This run uses the IHP SG13G2 PDK with a modified .lib file. The gates' delay, capacitance and power values were changed, so the results differ from those of the original IHP SG13G2. The other PDK files (.lef, .gds, wire RC) are unchanged.

===== src/rtl/nibble_serial_adder.sv =====
// Nibble-serial adder: adds two 4*NIBBLES-bit operands one 4-bit carry-lookahead
// slice per clock, presenting the result through a valid/ready handshake.
module nibble_serial_adder #(
  parameter int NIBBLES = 4
) (
  input  logic                   CLK,
  input  logic                   RST,
  input  logic                   IN_VALID,
  output logic                   IN_READY,
  input  logic [4*NIBBLES-1:0]   A,
  input  logic [4*NIBBLES-1:0]   B,
  input  logic                   CIN,
  output logic                   OUT_VALID,
  input  logic                   OUT_READY,
  output logic [4*NIBBLES-1:0]   SUM,
  output logic                   COUT,
  output logic                   BUSY
);

  localparam int WIDTH = 4 * NIBBLES;
  localparam int CW    = $clog2(NIBBLES + 1);

  typedef enum logic [1:0] {
    ST_IDLE = 2'd0,
    ST_RUN  = 2'd1,
    ST_DONE = 2'd2
  } state_t;

  // One 4-bit lookahead slice; result is {carry_out, sum[3:0]}.
  function automatic logic [4:0] add_slice(
    input logic [3:0] a,
    input logic [3:0] b,
    input logic       cin
  );
    logic [3:0] p;
    logic [3:0] g;
    logic [3:0] s;
    logic [4:0] c;
    p    = a ^ b;
    g    = a & b;
    c[0] = cin;
    for (int i = 0; i < 4; i++) begin
      c[i+1] = g[i] | (c[i] & p[i]);
      s[i]   = p[i] ^ c[i];
    end
    return {c[4], s};
  endfunction

  state_t             r_state;
  state_t             w_state_nxt;
  logic [WIDTH-1:0]   r_a;
  logic [WIDTH-1:0]   r_b;
  logic [WIDTH-1:0]   r_acc;
  logic               r_carry;
  logic [CW-1:0]      r_cnt;
  logic [WIDTH-1:0]   r_sum;
  logic               r_cout;
  logic               r_in_ready;
  logic               r_out_valid;
  logic               r_busy;

  logic [4:0]         w_slice;
  logic               w_last;
  logic [WIDTH-1:0]   w_acc_nxt;

  assign w_slice   = add_slice(r_a[3:0], r_b[3:0], r_carry);
  assign w_last    = (r_cnt == CW'(NIBBLES - 1));
  assign w_acc_nxt = (r_acc >> 3'd4) | (WIDTH'(w_slice[3:0]) << (WIDTH - 4));

  always_ff @(posedge CLK or posedge RST) begin
    if (RST) begin
      r_state <= ST_IDLE;
    end else begin
      r_state <= w_state_nxt;
    end
  end

  always_comb begin
    w_state_nxt = r_state;
    case (r_state)
      ST_IDLE: begin
        if (IN_VALID) begin
          w_state_nxt = ST_RUN;
        end else begin
          w_state_nxt = ST_IDLE;
        end
      end
      ST_RUN: begin
        if (w_last) begin
          w_state_nxt = ST_DONE;
        end else begin
          w_state_nxt = ST_RUN;
        end
      end
      ST_DONE: begin
        if (OUT_READY) begin
          w_state_nxt = ST_IDLE;
        end else begin
          w_state_nxt = ST_DONE;
        end
      end
      default: begin
        w_state_nxt = ST_IDLE;
      end
    endcase
  end

  // Handshake flags are registered copies of the next-state decode.
  always_ff @(posedge CLK or posedge RST) begin
    if (RST) begin
      r_in_ready  <= 1'b1;
      r_out_valid <= 1'b0;
      r_busy      <= 1'b0;
    end else begin
      r_in_ready  <= (w_state_nxt == ST_IDLE);
      r_out_valid <= (w_state_nxt == ST_DONE);
      r_busy      <= (w_state_nxt != ST_IDLE);
    end
  end

  always_ff @(posedge CLK or posedge RST) begin
    if (RST) begin
      r_a     <= {WIDTH{1'b0}};
      r_b     <= {WIDTH{1'b0}};
      r_acc   <= {WIDTH{1'b0}};
      r_carry <= 1'b0;
      r_cnt   <= {CW{1'b0}};
    end else begin
      case (r_state)
        ST_IDLE: begin
          if (IN_VALID) begin
            r_a     <= A;
            r_b     <= B;
            r_carry <= CIN;
            r_cnt   <= {CW{1'b0}};
          end else begin
            r_carry <= r_carry;
          end
        end
        ST_RUN: begin
          r_a     <= r_a >> 3'd4;
          r_b     <= r_b >> 3'd4;
          r_acc   <= w_acc_nxt;
          r_carry <= w_slice[4];
          r_cnt   <= r_cnt + CW'(1'b1);
        end
        default: begin
          r_cnt <= r_cnt;
        end
      endcase
    end
  end

  // The visible result only changes on the final slice so it survives the next run.
  always_ff @(posedge CLK or posedge RST) begin
    if (RST) begin
      r_sum  <= {WIDTH{1'b0}};
      r_cout <= 1'b0;
    end else begin
      if ((r_state == ST_RUN) && w_last) begin
        r_sum  <= w_acc_nxt;
        r_cout <= w_slice[4];
      end else begin
        r_sum  <= r_sum;
        r_cout <= r_cout;
      end
    end
  end

  assign IN_READY  = r_in_ready;
  assign OUT_VALID = r_out_valid;
  assign BUSY      = r_busy;
  assign SUM       = r_sum;
  assign COUT      = r_cout;

endmodule

===== config.mk =====
export PLATFORM = ihp-sg13g2
export DESIGN_NAME = nibble_serial_adder
export DESIGN_NICKNAME = d
export VERILOG_FILES = /design/src/rtl/nibble_serial_adder.sv
export SDC_FILE = /design/constraint.sdc
export NUM_CORES = 1
export LEC_CHECK = 0
export ABC_AREA = 1
export BUFFER_PORTS_ARGS = -buffer_cell sg13g2_buf_2
export CAP_MARGIN = 20
export CORE_MARGIN = 20
export CORE_UTILIZATION = 50
export DETAILED_ROUTE_END_ITERATION = 6
export GPL_TIMING_DRIVEN = 0
export LIB_FILES = /design/modified/sg13g2_stdcell_typ_1p20V_25C.lib
export PLACE_DENSITY_LB_ADDON = 0.1
export SYNTH_ARGS = -nofsm -noshare
export SYNTH_HDL_FRONTEND = slang
export SYNTH_SLANG_ARGS = --single-unit

===== constraint.sdc =====
create_clock -name CLK -period 2 [get_ports CLK]
set_input_delay 0.1 -clock CLK [delete_from_list [all_inputs] [get_ports CLK]]
set_output_delay 0.1 -clock CLK [all_outputs]
set_load 0.02 [all_outputs]

===== ihp-sg13g2_excerpts/config.mk =====
# Some lines of ihp-sg13g2/config.mk
# A value set with ?= is a default, which the design's own settings replace.
export DONT_USE_CELLS += \
sg13g2_lgcp_1 \
sg13g2_sighold \
sg13g2_slgcp_1 \
sg13g2_dfrbp_2
export IO_PLACER_V ?= Metal2
export IO_PLACER_H ?= Metal3
export MIN_ROUTING_LAYER    ?= Metal2
export MAX_ROUTING_LAYER    ?= Metal5

===== ihp-sg13g2_excerpts/tech.lef =====
# Some lines of ihp-sg13g2/lef/sg13g2_tech.lef
LAYER Metal2
  TYPE ROUTING ;
  DIRECTION VERTICAL ;
  PITCH 0.48 ;
  WIDTH 0.20 ;
END Metal2
LAYER Metal3
  TYPE ROUTING ;
  DIRECTION HORIZONTAL ;
  PITCH 0.42 ;
  WIDTH 0.20 ;
END Metal3
LAYER Metal4
  TYPE ROUTING ;
  DIRECTION VERTICAL ;
  PITCH 0.48 ;
  WIDTH 0.20 ;
END Metal4
LAYER Metal5
  TYPE ROUTING ;
  DIRECTION HORIZONTAL ;
  PITCH 0.42 ;
  WIDTH 0.20 ;
END Metal5
# Some lines of ihp-sg13g2/lef/sg13g2_stdcell.lef
SITE CoreSite
  CLASS CORE ;
  SIZE 0.48 BY 3.78 ;
END CoreSite

===== ihp-sg13g2_excerpts/setRC.tcl =====
# Some lines of ihp-sg13g2/setRC.tcl
# Resistance in kohm and capacitance in pF, per um of wire. Final timing uses extracted values instead.
set_layer_rc -layer Metal2 -resistance 2.53519E-03 -capacitance 1.69121E-04
set_layer_rc -layer Metal3 -resistance 1.54329E-03 -capacitance 1.82832E-04
set_layer_rc -layer Metal4 -resistance 6.31424E-04 -capacitance 1.66454E-04
set_layer_rc -layer Metal5 -resistance 6.84051E-04 -capacitance 8.57431E-05
set_wire_rc -signal -resistance 2.07259E-03 -capacitance 1.73072E-04
set_wire_rc -clock -resistance 2.48603E-03 -capacitance 1.44812E-04

===== ihp-sg13g2_excerpts/modified/cells.lib =====
/* modified .lib (not the original values) */
/* Excerpt of the modified library that the flow read. It holds, for a selection of cell families,
   the type with the most total area after synthesis of the first run. Some cells of the worst setup
   path after synthesis of the first run are included. Some of that path's arcs have their delay
   table, with only the index points near the path's slews and loads. Of an arc's conditions, only
   those that set its delay on the path are kept. The other tables are samples, cut to their first
   index points. Other cells, attributes and tables are omitted. */
/* /design/modified/sg13g2_stdcell_typ_1p20V_25C.lib (modified) */
library (sg13g2_stdcell_typ_1p20V_25C) {
  delay_model : table_lookup;
  capacitive_load_unit (1,pf);
  leakage_power_unit : "1pW";
  time_unit : "1ns";
  voltage_unit : "1V";
  input_threshold_pct_fall : 50;
  input_threshold_pct_rise : 50;
  nom_voltage : 1.2;
  output_threshold_pct_fall : 50;
  output_threshold_pct_rise : 50;
  slew_lower_threshold_pct_fall : 20;
  slew_lower_threshold_pct_rise : 20;
  slew_upper_threshold_pct_fall : 80;
  slew_upper_threshold_pct_rise : 80;
  power_lut_template (POWER_7x7ds1) {
    variable_1 : input_transition_time;
    variable_2 : total_output_net_capacitance;
  }
  lu_table_template (TIMING_DELAY_7x7ds1) {
    variable_1 : input_net_transition;
    variable_2 : total_output_net_capacitance;
  }
  power_lut_template (passive_POWER_7x1ds1) {
    variable_1 : input_transition_time;
  }
  cell (sg13g2_a22oi_1) {
    area : 10.8486;
    cell_leakage_power : 149.974;
    pin (Y) {
      direction : "output";
      function : "!((A1*A2)+(B1*B2))";
      timing () {
        related_pin : "A2";
        timing_sense : negative_unate;
        timing_type : combinational;
        when : "(A1 * B1)";
        cell_rise (TIMING_DELAY_7x7ds1) {
          index_1 ("0.0186, 0.0966");
          index_2 ("0.001, 0.0234, 0.039");
          values ( \
            "0.0349931, 0.109537, 0.160536", \
            "0.0521192, 0.128792, 0.180106" \
          );
        }
      }
      internal_power () {
        related_pin : "B2";
        rise_power (POWER_7x7ds1) {
          index_1 ("0.0186, 0.0966, 0.174");
          index_2 ("0.001, 0.0234");
          values ( \
            "0.0027888, 0.00305214", \
            "0.00250341, 0.00280845", \
            "0.00255989, 0.00278753" \
          );
        }
      }
    }
    pin (A1) {
      direction : "input";
      capacitance : 0.00418987;
    }
    pin (A2) {
      direction : "input";
      capacitance : 0.00417918;
    }
    pin (B1) {
      direction : "input";
      capacitance : 0.00410112;
    }
    pin (B2) {
      direction : "input";
      capacitance : 0.00407078;
    }
  }
  cell (sg13g2_and2_1) {
    area : 9.072;
    cell_leakage_power : 107.336;
    pin (X) {
      direction : "output";
      function : "(A*B)";
      timing () {
        related_pin : "A";
        timing_sense : positive_unate;
        timing_type : combinational;
        cell_rise (TIMING_DELAY_7x7ds1) {
          index_1 ("0.0186, 0.0966");
          index_2 ("0.001, 0.0234, 0.039");
          values ( \
            "0.0424304, 0.0864525, 0.114422", \
            "0.0630318, 0.107677, 0.135598" \
          );
        }
      }
    }
    pin (A) {
      direction : "input";
      capacitance : 0.00305107;
    }
    pin (B) {
      direction : "input";
      capacitance : 0.00304334;
    }
  }
  cell (sg13g2_buf_1) {
    area : 7.2576;
    cell_leakage_power : 112.523;
    pin (X) {
      direction : "output";
      function : "A";
    }
    pin (A) {
      direction : "input";
      capacitance : 0.00235393;
    }
  }
  cell (sg13g2_buf_2) {
    area : 9.072;
    pin (X) {
      direction : "output";
      function : "A";
      timing () {
        related_pin : "A";
        timing_sense : positive_unate;
        timing_type : combinational;
        cell_fall (TIMING_DELAY_7x7ds1) {
          index_1 ("0.0186, 0.0966");
          index_2 ("0.001, 0.0468, 0.078");
          values ( \
            "0.0402915, 0.0808949, 0.104086", \
            "0.0642369, 0.105698, 0.128946" \
          );
        }
      }
    }
    pin (A) {
      direction : "input";
      capacitance : 0.00272403;
    }
  }
  cell (sg13g2_dfrbpq_1) {
    area : 48.9888;
    cell_leakage_power : 444.149;
    pin (Q) {
      direction : "output";
      function : "IQ";
      timing () {
        related_pin : "CLK";
        timing_sense : non_unate;
        timing_type : rising_edge;
        cell_fall (TIMING_DELAY_7x7ds1) {
          index_1 ("0.0186, 0.0966");
          index_2 ("0.0234, 0.039");
          values ( \
            "0.12338, 0.143801", \
            "0.145643, 0.166146" \
          );
        }
      }
    }
    pin (CLK) {
      direction : "input";
      capacitance : 0.00354519;
      internal_power () {
        rise_power (passive_POWER_7x1ds1) {
          index_1 ("0.0186, 0.0966, 0.174");
          values ( \
            "0.0100526, 0.00970106, 0.00972508" \
          );
        }
      }
    }
    pin (D) {
      direction : "input";
      capacitance : 0.00181711;
    }
    pin (RESET_B) {
      direction : "input";
      capacitance : 0.00651092;
    }
    ff (IQ,IQN) {
      clear : "RESET_B'";
      clocked_on : "CLK";
      next_state : "D";
    }
  }
  cell (sg13g2_inv_1) {
    area : 5.4432;
    cell_leakage_power : 56.0728;
    pin (Y) {
      direction : "output";
      function : "!(A)";
      internal_power () {
        related_pin : "A";
        rise_power (POWER_7x7ds1) {
          index_1 ("0.0186, 0.0966");
          index_2 ("0.001, 0.0234");
          values ( \
            "0.00154874, 0.00199158", \
            "0.00154828, 0.00174507" \
          );
        }
      }
    }
    pin (A) {
      direction : "input";
      capacitance : 0.00421515;
    }
  }
  cell (sg13g2_inv_2) {
    area : 7.2576;
    pin (Y) {
      direction : "output";
      function : "!(A)";
      timing () {
        related_pin : "A";
        timing_sense : negative_unate;
        timing_type : combinational;
        cell_fall (TIMING_DELAY_7x7ds1) {
          index_1 ("0.0966, 0.174");
          index_2 ("0.001, 0.0468, 0.078");
          values ( \
            "0.0294276, 0.100834, 0.133334", \
            "0.0369475, 0.130023, 0.168226" \
          );
        }
      }
    }
    pin (A) {
      direction : "input";
      capacitance : 0.00834207;
    }
  }
  cell (sg13g2_mux2_1) {
    area : 18.144;
    cell_leakage_power : 236.485;
    pin (X) {
      direction : "output";
      function : "(!S*A0)+(S*A1)";
      timing () {
        related_pin : "A0";
        timing_sense : positive_unate;
        timing_type : combinational;
        cell_rise (TIMING_DELAY_7x7ds1) {
          index_1 ("0.0186, 0.0966");
          index_2 ("0.001, 0.0234, 0.039");
          values ( \
            "0.0769849, 0.1458, 0.189055", \
            "0.111591, 0.18073, 0.22408" \
          );
        }
      }
    }
    pin (A0) {
      direction : "input";
      capacitance : 0.00275274;
    }
    pin (A1) {
      direction : "input";
      capacitance : 0.00285576;
    }
    pin (S) {
      direction : "input";
      capacitance : 0.00499981;
    }
  }
  cell (sg13g2_nand2_1) {
    area : 7.2576;
    cell_leakage_power : 77.9958;
    pin (Y) {
      direction : "output";
      function : "!(A*B)";
      timing () {
        related_pin : "A";
        timing_sense : negative_unate;
        timing_type : combinational;
        cell_rise (TIMING_DELAY_7x7ds1) {
          index_1 ("0.0186, 0.0966");
          index_2 ("0.001, 0.0234");
          values ( \
            "0.0238539, 0.0912033", \
            "0.0458909, 0.135989" \
          );
        }
      }
    }
    pin (A) {
      direction : "input";
      capacitance : 0.00363627;
    }
    pin (B) {
      direction : "input";
      capacitance : 0.00375243;
    }
  }
  cell (sg13g2_nor2_1) {
    area : 7.2576;
    cell_leakage_power : 86.2404;
    pin (Y) {
      direction : "output";
      function : "!(A+B)";
    }
    pin (A) {
      direction : "input";
      capacitance : 0.00416573;
    }
    pin (B) {
      direction : "input";
      capacitance : 0.00399911;
    }
  }
  cell (sg13g2_nor2_2) {
    area : 10.8864;
    pin (Y) {
      direction : "output";
      function : "!(A+B)";
      timing () {
        related_pin : "A";
        timing_sense : negative_unate;
        timing_type : combinational;
        cell_rise (TIMING_DELAY_7x7ds1) {
          index_1 ("0.0186, 0.0966");
          index_2 ("0.0234, 0.039, 0.0648");
          values ( \
            "0.0732801, 0.104576, 0.156106", \
            "0.0944596, 0.126305, 0.178127" \
          );
        }
      }
    }
    pin (A) {
      direction : "input";
      capacitance : 0.00795055;
    }
    pin (B) {
      direction : "input";
      capacitance : 0.00767792;
    }
  }
  cell (sg13g2_o21ai_1) {
    area : 9.072;
    cell_leakage_power : 67.1192;
    pin (Y) {
      direction : "output";
      function : "!((A1+A2)*B1)";
      timing () {
        related_pin : "A1";
        timing_sense : negative_unate;
        timing_type : combinational;
        cell_rise (TIMING_DELAY_7x7ds1) {
          index_1 ("0.0186, 0.0966");
          index_2 ("0.001, 0.0234");
          values ( \
            "0.0634994, 0.212446", \
            "0.0905809, 0.24323" \
          );
        }
      }
    }
    pin (A1) {
      direction : "input";
      capacitance : 0.00350641;
    }
    pin (A2) {
      direction : "input";
      capacitance : 0.00347422;
    }
    pin (B1) {
      direction : "input";
      capacitance : 0.00333802;
    }
  }
  cell (sg13g2_or2_1) {
    area : 9.072;
    cell_leakage_power : 75.8307;
    pin (X) {
      direction : "output";
      function : "(A+B)";
      timing () {
        related_pin : "A";
        timing_sense : positive_unate;
        timing_type : combinational;
        cell_rise (TIMING_DELAY_7x7ds1) {
          index_1 ("0.0186, 0.0966");
          index_2 ("0.001, 0.0234, 0.039");
          values ( \
            "0.0586214, 0.127235, 0.172405", \
            "0.0972716, 0.166429, 0.211655" \
          );
        }
      }
    }
    pin (A) {
      direction : "input";
      capacitance : 0.00298719;
    }
    pin (B) {
      direction : "input";
      capacitance : 0.00277952;
    }
  }
  cell (sg13g2_xnor2_1) {
    area : 14.5152;
    cell_leakage_power : 107.122;
    pin (Y) {
      direction : "output";
      function : "!(A^B)";
      timing () {
        related_pin : "A";
        timing_sense : non_unate;
        timing_type : combinational;
        cell_rise (TIMING_DELAY_7x7ds1) {
          index_1 ("0.0186, 0.0966, 0.174");
          index_2 ("0.001, 0.0234");
          values ( \
            "0.056028, 0.192007", \
            "0.0843959, 0.22514", \
            "0.102019, 0.253758" \
          );
        }
      }
    }
    pin (A) {
      direction : "input";
      capacitance : 0.00567801;
    }
    pin (B) {
      direction : "input";
      capacitance : 0.00513919;
    }
  }
}

Results with the modified .lib:
# == Use of the excerpt's cells after synthesis of the first run ==
# synth_cell_usage
cell_type,n,total_area_um2
dfrbpq_1,69,3380.2
a22oi_1,42,455.6
inv_1,68,370.1
o21ai_1,27,244.9
nand2_1,30,217.7
nor2_1,19,137.9
buf_1,12,87.1
mux2_1,4,72.6
and2_1,7,63.5
inv_2,3,21.8
nor2_2,2,21.8
buf_2,2,18.1
xnor2_1,1,14.5
or2_1,1,9.1
types not in the excerpt (7),38,366.5
total,325,5481.5

# == Cell delays on the worst setup path before layout of the first run ==
# No wires, ideal clock.
# synth_path_start
path_type,register -> register
launch_clock_arrival_ns,0.0000
# synth_arcs
cell_type,arc,edge_in_out,input_slew_ns,fanout,load_cap_pF,cell_delay_ns
dfrbpq_1,CLK -> Q,rise -> fall,0.0000,4,0.0358,0.1342
nor2_2,A -> Y,fall -> rise,0.0681,10,0.0359,0.1122
inv_2,A -> Y,rise -> fall,0.1137,5,0.0186,0.0603
nor2_2,A -> Y,fall -> rise,0.0432,8,0.0390,0.1113
inv_2,A -> Y,rise -> fall,0.1217,6,0.0214,0.0668
buf_2,A -> X,fall -> fall,0.0481,10,0.0400,0.0842
a22oi_1,A2 -> Y,fall -> rise,0.0479,1,0.0043,0.0525
inv_1,A -> Y,rise -> fall,0.0484,1,0.0018,0.0256
# synth_path_end
arrival_time_ns,0.6471
t_required_ns,1.9314
setup_slack_ns,1.2843

Results with the modified .lib:
==> flow_summary.toml, run 1 <==
[setup_path]
path_common_cell = "inv_2"
reg2reg_setup_slack_ns = 0.92
critPathLaunchType = "register"
crit_type = "register to register"
slowest_delay_ns = 0.17
path_cells = "inv_2 > nor2_2 > buf_1 > inv_2 > nor2_2 > inv_2 > buf_2 > buf_1 > a22oi_1 > inv_1"
cp.arrival_ns = 1.22
crit_slowest_cell = "nor2_2"
worstSetupEndpointType = "register"
cp_max_fo = 8
cp.required_ns = 2.14

[clocking]
cts_setup_buffers = 0
numCtsBuffers = 17
clock_sinks = 69
clk_pin_slew_ns = 0.02
cts.htree.levels = 4
cts_tree = "built"
insertion_delay_ns = 0.21
cts-resized-gates = 0
cts_root_buffer = "buf_4"
cts.path.max_buffers = 2
cts_hold_buf = 0

[floorplan]
pin_count = 57
nWellTaps = 0
core_area_um2 = 10200
start_util = 0.536
rows = 26
dieArea_um2 = 20900
chipWidth_um = 145
die_y_um = 145

[detailed_routing]
num_vias = 2486
wl_mm = 10.7
viasPerCell = 5.66
detail_route.iter0.violations = 93
firstDrtPassIters = 4
ant_nets = 0
post-route-drc-count = 0
wl_per_cell_um = 24.3

[hold_path]
min_path_type = "input port to register"

[sta]
rsz0062_at_grt = "no"
drv_fanout = 1
setup_ws_ns = 0.923
setup_viol = 0
clock_skew_ns = 0.00360
worst_slew_pin_slew_ns = 0.193
hold_violations = 0
drv_slew = 0
tns_ns = 0
relSlewSlack = 0.923
period_needed_ns = 1.08
clock.fmax_ghz = 0.929
finalCritPeriodShare = 0.538

[pwr]
finalPower_mw = 5.54
ir_worst_vdd_v = 0.00554
power.leakage_nw = 249
power.density_nw_per_um2 = 819

[placed_design]
gp_congestion = 0.498
place_ws_ns = 0.916
post-dp-hpwl_mm = 8.29
port_buffers = 56

[synthesis]
seq_area_frac_synth = 0.617
syn_avg_cell_area_um2 = 16.9
synth_nets = 362
ys_warn_count = 1
netlist_area_um2 = 5480
yosysUniqueCellTypes = 21
syn_inst = 325
ys_seq_elements = 69

[cells_and_area]
n_fill_cell = 517
fin_nets = 467
syn2layout_area_growth_pct = 23.5
drive_gt1_frac = 0.212
antenna_cells = 0

[global_route]
antenna_found_initial = 0
grt_max_degree = 17
grt_overflow = 0
grt_pass1_wl_mm = 17.1
grt_pass1_vias = 2678
grt_use_total = 0.0726

[outcome]
status = "complete, but fails checks"
violations = "max-fanout violations"

[flow_run]
drv_cap = 0
[cell type report]
type	count	area, um^2	share of cell area
plain buffers	14	105	0.0155
clock buffers	28	552	0.0815
inverters	71	392	0.0579
multi-input cells	171	1610	0.237
flip-flops and latches	69	3380	0.499
repair buffers	86	735	0.109
[logic make-up (layout without fill, tap and decap cells)]
| logic type | count (synthesis) | count (layout) | synth area share |
|---|---|---|---|
| muxes | 4 | 4 | 0.0132 |
| xor gates and xnor gates | 2 | 2 | 0.00530 |
| DFF | 69 | 69 | 0.617 |
| AOI/OAI and AO/OA | 90 | 90 | 0.165 |
| buffers and inverters | 85 | 199 | 0.0907 |
| and+or+nand+nor | 75 | 75 | 0.110 |
[cells in the final DEF, fill, tap and decap left out, types with 2 or more instances in the layout]
master,count
dfrbpq_1,69
inv_1,68
buf_2,58
a22oi_1,42
buf_1,41
nand2_1,30
o21ai_1,27
nor2_1,19
a21oi_1,18
buf_8,16
nor2b_1,12
buf_4,12
and2_1,7
mux2_1,4
inv_2,3
a21o_1,3
nor2_2,2
nor3_1,2
[final timing paths]
kind	from	to	cells past startpoint
min in group asynchronous	RST	r_acc[9]	4
min reg2reg	r_acc[12]	r_acc[12]	1
max reg2reg	r_state[0]	SUM[12]	10
max	r_state[0]	SUM[12]	10
min	B[14]	r_b[14]	3
max in group asynchronous	RST	r_a[15]	6
[synthesized netlist by cell type]
library cell,instances,area [um^2]
xnor2_1,1,14.5
or2_1,1,9.07
nand2_1,30,218
nor2b_2,1,12.7
nor2b_1,12,109
nand2_2,1,10.9
a21oi_1,18,163
dfrbpq_1,69,3380
nor2_1,19,138
buf_1,12,87.1
xor2_1,1,14.5
o21ai_1,27,245
inv_1,68,370
mux2_1,4,72.6
nor2_2,2,21.8
inv_2,3,21.8
nor3_1,2,18.1
and2_1,7,63.5
a21o_1,3,38.1
a22oi_1,42,456
buf_2,2,18.1
[routing by layer]
metal   wire (um)  global-route usage  share of wire
Metal2       5620               0.182           0.53
Metal3       4820               0.116           0.45
Metal4        204            0.000218          0.019
Metal5          0                   0              0
[per-stage QoR]
stage | util | cell area [um^2] | std cells | hold WS [ns]
after global placement | 0.585 | 5990 | 381 | 0.173
after detailed placement | 0.606 | 6200 | 410 | 0.174
after CTS | 0.660 | 6750 | 438 | 0.00579
final | 0.661 | 6770 | 439 | 0.0160
after global routing | 0.661 | 6770 | 439 | 0.00312
after floorplan | - | 5480 | 325 | 0.169
[flip-flops by register name, summed over array words and instances, names as in the netlist, 3 cells and up]
register and count:
r_cnt 3, SUM 16, r_acc 12, r_a 16
r_b 16
[critical path, delay by kind of cell, from the launching register on]
| family | cells | cell delay (ns) |
|---|---|---|
| AND/OR/NAND/NOR | 2 | 0.24 |
| buffers and inverters | 7 | 0.57 |
| AO/OA/AOI/OAI | 1 | 0.07 |
| flip-flops | 1 | 0.12 |
[power breakdown]
group          total, mW  internal [mW]  switching [mW]
combinational       1.81          0.596            1.21
sequential          2.72           2.50           0.222
clock               1.02          0.580           0.437
(Power assumes the default switching activity.)
==> run 2: changes to the inputs <==
Settings changed: ABC_AREA 1 to 0.
Clock period 2 ns to 1.13 ns, I/O delays scaled along.
Results with the modified .lib:
==> run 2 against run 1 <==
Against the previous run: via count shrank 15%; area after synthesis grew 4.2%; highest routed layer unchanged; the run still ends with max-fanout violations unresolved; die area grew 3.0%; critical endpoint is now r_acc[6]; sequential share of layout area shrank 2.0 points; clock power grew 76%; flip-flop and latch count is the same; clock-buffer cell count is the same.
==> flow_summary.toml, run 2 <==
[placed_design]
port_buffers = 56
post-dp-hpwl_mm = 7.52
dpl-instance-area_um2 = 6370
gp_congestion = 0.508

[detailed_routing]
ant_nets = 0
post-route-drc-count = 0
detail_route.iter0.violations = 64
wl_mm = 10.0
wl_per_cell_um = 27.9
num_vias = 2119
viasPerCell = 5.92
firstDrtPassIters = 4

[setup_path]
crit_path_end = "r_acc[6]"
r2r_cells = 7
crit_cells = 7
path_cells = "nand2b_1 > buf_4 > buf_2 > buf_2 > buf_2 > buf_1 > mux2_1"
crit_family = "buffers and inverters"
reg2reg_setup_slack_ns = 0.12
cp.required_ns = 1.27
worstSetupEndpointType = "register"
cp.arrival_ns = 1.15
crit_type = "register to register"
slowest_delay_ns = 0.20
critPathLaunch = "OUT_VALID"
cp.buffers_inverters = 5
critPathLaunchType = "register"
cp_max_fo = 8
reg2reg_to = "r_acc[6]"
reg2reg_from = "OUT_VALID"
path_common_cell = "buf_2"
crit_slowest_cell = "mux2_1"

[cells_and_area]
multi_input_area_um2 = 2110
final_common_cell = "mux2_1"
final-seq-area_um2 = 3380
syn2layout_area_growth_pct = 23.4
design_area_um2 = 7050
final_cell_mix = "73 x mux2_1, 69 x dfrbpq_1, 63 x buf_2"
antenna_cells = 0
fin_nets = 386
drive_gt1_frac = 0.274
final_util = 0.648
n_fill_cell = 515

[synthesis]
synth_top_area_cell = "dfrbpq_1"
ys_dominant_reg_cell = "dfrbpq_1"
syn_inst = 246
yosys-top-cells-area = "dfrbpq_1 59%, mux2_1 23%, a22oi_1 2.1%"
yosysMostFrequentCell = "mux2_1"
synth_top_area_frac = 0.592
ys_seq_elements = 69
seq_area_frac_synth = 0.592
ys_warn_count = 1
synth_common_cells = "73 x mux2_1, 69 x dfrbpq_1, 14 x inv_1, 11 x a22oi_1, 11 x nor2_1"
netlist_area_um2 = 5710
synth_nets = 283
yosysUniqueCellTypes = 24
syn_avg_cell_area_um2 = 23.2

[global_route]
grt_pass1_wl_mm = 15.4
grt_max_degree = 17
grt_use_total = 0.0665
grt_overflow = 0
antenna_found_initial = 0
grt_pass1_vias = 2338

[clocking]
cts_root_buffer = "buf_4"
insertion_delay_ns = 0.21
clk_pin_slew_ns = 0.02
numCtsBuffers = 17
cts.htree.levels = 4
clock_sinks = 69
cts.path.max_buffers = 2
cts_tree = "built"

[floorplan]
nWellTaps = 0
core_area_um2 = 10900
die_y_um = 147
chipWidth_um = 147
dieArea_um2 = 21600
start_util = 0.525
pin_count = 57
rows = 27

[pwr]
power.density_nw_per_um2 = 1450
power_frac_seq = 0.483
ir_worst_vdd_v = 0.0152
power.leakage_nw = 284
clockPowerShare = 0.175
internal-power_mw = 7.44
comb_power_share = 0.342
switching_power_mw = 2.81
netSwitchingFraction = 0.274

[sta]
worst_slew_pin_slew_ns = 0.282
period_needed_ns = 1.01
drv_fanout = 1
setup_viol = 0
drv_slew = 0
tns_ns = 0
clock_skew_ns = 0.00152
clock.fmax_ghz = 0.988
rsz0062_at_grt = "no"
relSlewSlack = 0.888
hold_violations = 0
finalCritPeriodShare = 0.896

[outcome]
violations = "max-fanout violations"
status = "complete, but fails checks"

[hold_path]
min_path_type = "input port to register"

[flow_run]
drv_cap = 0
run 2: cell count changes in the layout (fill, tap and decap cells not counted), moves of 8 or more:
cell,delta
inv_1,-55
mux2_1,+69
buf_1,-20
o21ai_1,-17
a21oi_1,-9
nor2_1,-8
a22oi_1,-31
nand2_1,-24
nor2b_1,-9
run 2: cell families (layout without fill, tap and decap cells):
logic type                count (synthesis)  in the layout  synth area share
muxes                                    73             73             0.232
DFF                                      69             69             0.592
and+or+nand+nor                          36             36            0.0568
AOI/OAI and AO/OA                        35             35            0.0631
buffers and inverters                    26            138            0.0387
xor gates and xnor gates                  7              7            0.0178
run 2: routing by layer:
metal   track usage  vias up  wire length (um)
Metal1            -     1148                 -
Metal2        0.171      939              5480
Metal3        0.103       32              4370
Metal4            0        0               158
Metal5            0        -                 0
run 2: worst min path at each step:
stage | start | to | depth (start not counted)
after floorplan | A[12] | r_a[12] | 2
after global placement | B[12] | r_b[12] | 3
after detailed placement | A[13] | r_a[13] | 3
after CTS | OUT_READY | OUT_VALID | 3
after global routing | OUT_READY | OUT_VALID | 3
final | OUT_READY | OUT_VALID | 3
run 2: worst min-delay path, delay by kind of cell:
| kind | cells | cell delay [ns] |
|---|---|---|
| and+or+nand+nor | 2 | 0.13 |
| buffers and inverters | 1 | 0.03 |
run 2: power by group through the flow:
stage,clock (mW),sequential [mW],combinational (mW)
6_report,1.80,4.95,3.51
3_3_place_gp,0,4.95,3.38
2_1_floorplan,0,5.02,2.61
3_5_place_dp,0,4.98,3.52
5_1_grt,1.93,5.05,3.79
4_1_cts,1.84,4.97,3.56
run 2: what timing repair did:
action	in CTS	in global routing
hold buffers	8	0
setup buffers	0	0
endpoints found under the setup margin	0	5
hold endpoints to repair	8	0
resized for setup	0	1
run 2: per-stage QoR:
step                      hold slack (ns)  total power, mW  worst slack (ns)  instances
after global routing               0.0296             10.8            0.0496        358
final                              0.0372             10.3             0.118        358
after floorplan                     0.130             7.63             0.339        246
after detailed placement            0.176             8.50            0.0583        322
after global placement              0.174             8.33            0.0729        302
after CTS                          0.0292             10.4            0.0371        358
run 2: cell type report:
| cell class | count | area share |
|---|---|---|
| Multi-Input combinational cell | 151 | 0.299 |
| Buffer | 12 | 0.0206 |
| Clock buffer | 28 | 0.0782 |
| Sequential cell | 69 | 0.479 |
| Timing Repair Buffer | 84 | 0.111 |
| Inverter | 14 | 0.0111 |
==> run 3: changes to the inputs <==
Settings changed: SETUP_SLACK_MARGIN set to 0.15.
Results with the modified .lib:
==> run 3 against run 2 <==
Against the previous run: the run still ends with max-fanout violations unresolved; clock-buffer cell count is the same; global-route usage is essentially flat; clock skew is essentially flat; via count grew 0.52%; sequential share of layout area is essentially flat; critical path depth is the same; die area is the same; cell area grew 0.13%; largest cell class unchanged; largest power group unchanged.
==> flow_summary.toml, run 3 (synthesis gave the netlist of run 2 again) <==
[cells_and_area]
final_cell_mix = "73 x mux2_1, 68 x dfrbpq_1, 67 x buf_2"
final_common_cell = "mux2_1"
syn2layout_area_growth_pct = 23.6
antenna_cells = 0
fin_nets = 386
n_fill_cell = 513
final-seq-area_um2 = 3380
multi_input_area_um2 = 2110
drive_gt1_frac = 0.288

[floorplan]
nWellTaps = 0
start_util = 0.525
chipWidth_um = 147
rows = 27
pin_count = 57
dieArea_um2 = 21600
core_area_um2 = 10900
die_y_um = 147

[global_route]
grt_pass1_vias = 2338
grt_use_total = 0.0667
grt_overflow = 0
antenna_found_initial = 0
grt_pass1_wl_mm = 15.5
grt_max_degree = 17

[setup_path]
crit_type = "register to register"
path_common_cell = "buf_2"
crit_slowest_cell = "mux2_1"
reg2reg_from = "r_state[0]"
worstSetupEndpointType = "register"
cp.required_ns = 1.27
path_cells = "buf_8 > o21ai_1 > buf_2 > buf_1 > buf_2 > buf_2 > mux2_1"
critPathLaunchType = "register"
reg2reg_setup_slack_ns = 0.21
cp.arrival_ns = 1.06
slowest_delay_ns = 0.17
cp.buffers_inverters = 5
critPathLaunch = "r_state[0]"
crit_family = "buffers and inverters"
cp_max_fo = 8

[placed_design]
port_buffers = 56
gp_congestion = 0.508
post-dp-hpwl_mm = 7.52
place_ws_ns = 0.0583

[detailed_routing]
ant_nets = 0
firstDrtPassIters = 4
wl_mm = 10.1
post-route-drc-count = 0
detail_route.iter0.violations = 69
num_vias = 2130
viasPerCell = 5.95
wl_per_cell_um = 28.1

[sta]
rsz0062_at_grt = "no"
relSlewSlack = 0.887
period_needed_ns = 0.917
hold_violations = 0
drv_slew = 0
setup_ws_ns = 0.213
whs_ns = 0.0380
clock.fmax_ghz = 1.09
clock_skew_ns = 0.00134
finalCritPeriodShare = 0.812
setup_viol = 0
worst_slew_pin_slew_ns = 0.283
drv_fanout = 1
tns_ns = 0

[pwr]
ir_worst_vdd_v = 0.0152
power.density_nw_per_um2 = 1450
power.leakage_nw = 284

[outcome]
status = "complete, but fails checks"
violations = "max-fanout violations"

[clocking]
cts.htree.levels = 4
insertion_delay_ns = 0.21
clk_pin_slew_ns = 0.02
clock_sinks = 69
numCtsBuffers = 17
cts.path.max_buffers = 2
cts_tree = "built"
cts_root_buffer = "buf_4"

[flow_run]
drv_cap = 0

[hold_path]
holdCritStartpoint = "OUT_READY"
min_path_type = "input port to register"
==> run 3: repair_timing <==
action,in CTS,in global routing
gates resized for setup,4,2
cloned,0,0
setup buffers,0,0
hold buffers,8,0
setup endpoints to repair,19,31
endpoints found under the hold margin,8,0
==> run 3: stage by stage <==
step / std cells / instance area [um^2] / power [mW] / util
6_report: 358 / 7060 / 10.3 / 0.649
3_3_place_gp: 302 / 6220 / 8.33 / 0.572
4_1_cts: 358 / 7060 / 10.4 / 0.649
2_1_floorplan: 246 / 5720 / 7.63 / -
3_5_place_dp: 322 / 6370 / 8.50 / 0.586
5_1_grt: 358 / 7060 / 10.8 / 0.649
==> run 3: path summary, 6_finish.rpt <==
| check | depth (start not counted) | end |
|---|---|---|
| max | 7 | r_a[1] |
| min | 3 | OUT_VALID |
| max reg2reg | 7 | r_a[1] |
| min reg2reg | 2 | r_a[14] |
| max in group asynchronous | 5 | r_a[12] |
| min in group asynchronous | 3 | r_cnt[0] |
==> run 3: cell type report <==
cell class / count / share of cell area
clock buffer: 28 / 0.0781
buffer: 12 / 0.0206
inverter: 14 / 0.0110
timing repair buffer: 84 / 0.112
sequential: 69 / 0.479
multi-input combinational: 151 / 0.299
==> run 3: power by group <==
group          internal (mW)  switching, mW  total [mW]
clock network           1.03          0.769        1.80
logic                   2.00           1.53        3.52
registers               4.43          0.520        4.95
total                   7.46           2.82        10.3
==> run 3: routing by layer <==
| layer | wire length, um | track usage | up-vias |
|---|---|---|---|
| Metal1 | - | - | 1148 |
| Metal2 | 5580 | 0.172 | 957 |
| Metal3 | 4380 | 0.103 | 25 |
| Metal4 | 121 | 0 | 0 |
| Metal5 | 0 | 0 | - |
==> run 3: worst min-delay path, stage by stage <==
cell and delay (ns):
buf_2 0.03, or3_1 0.08, nand2_1 0.05
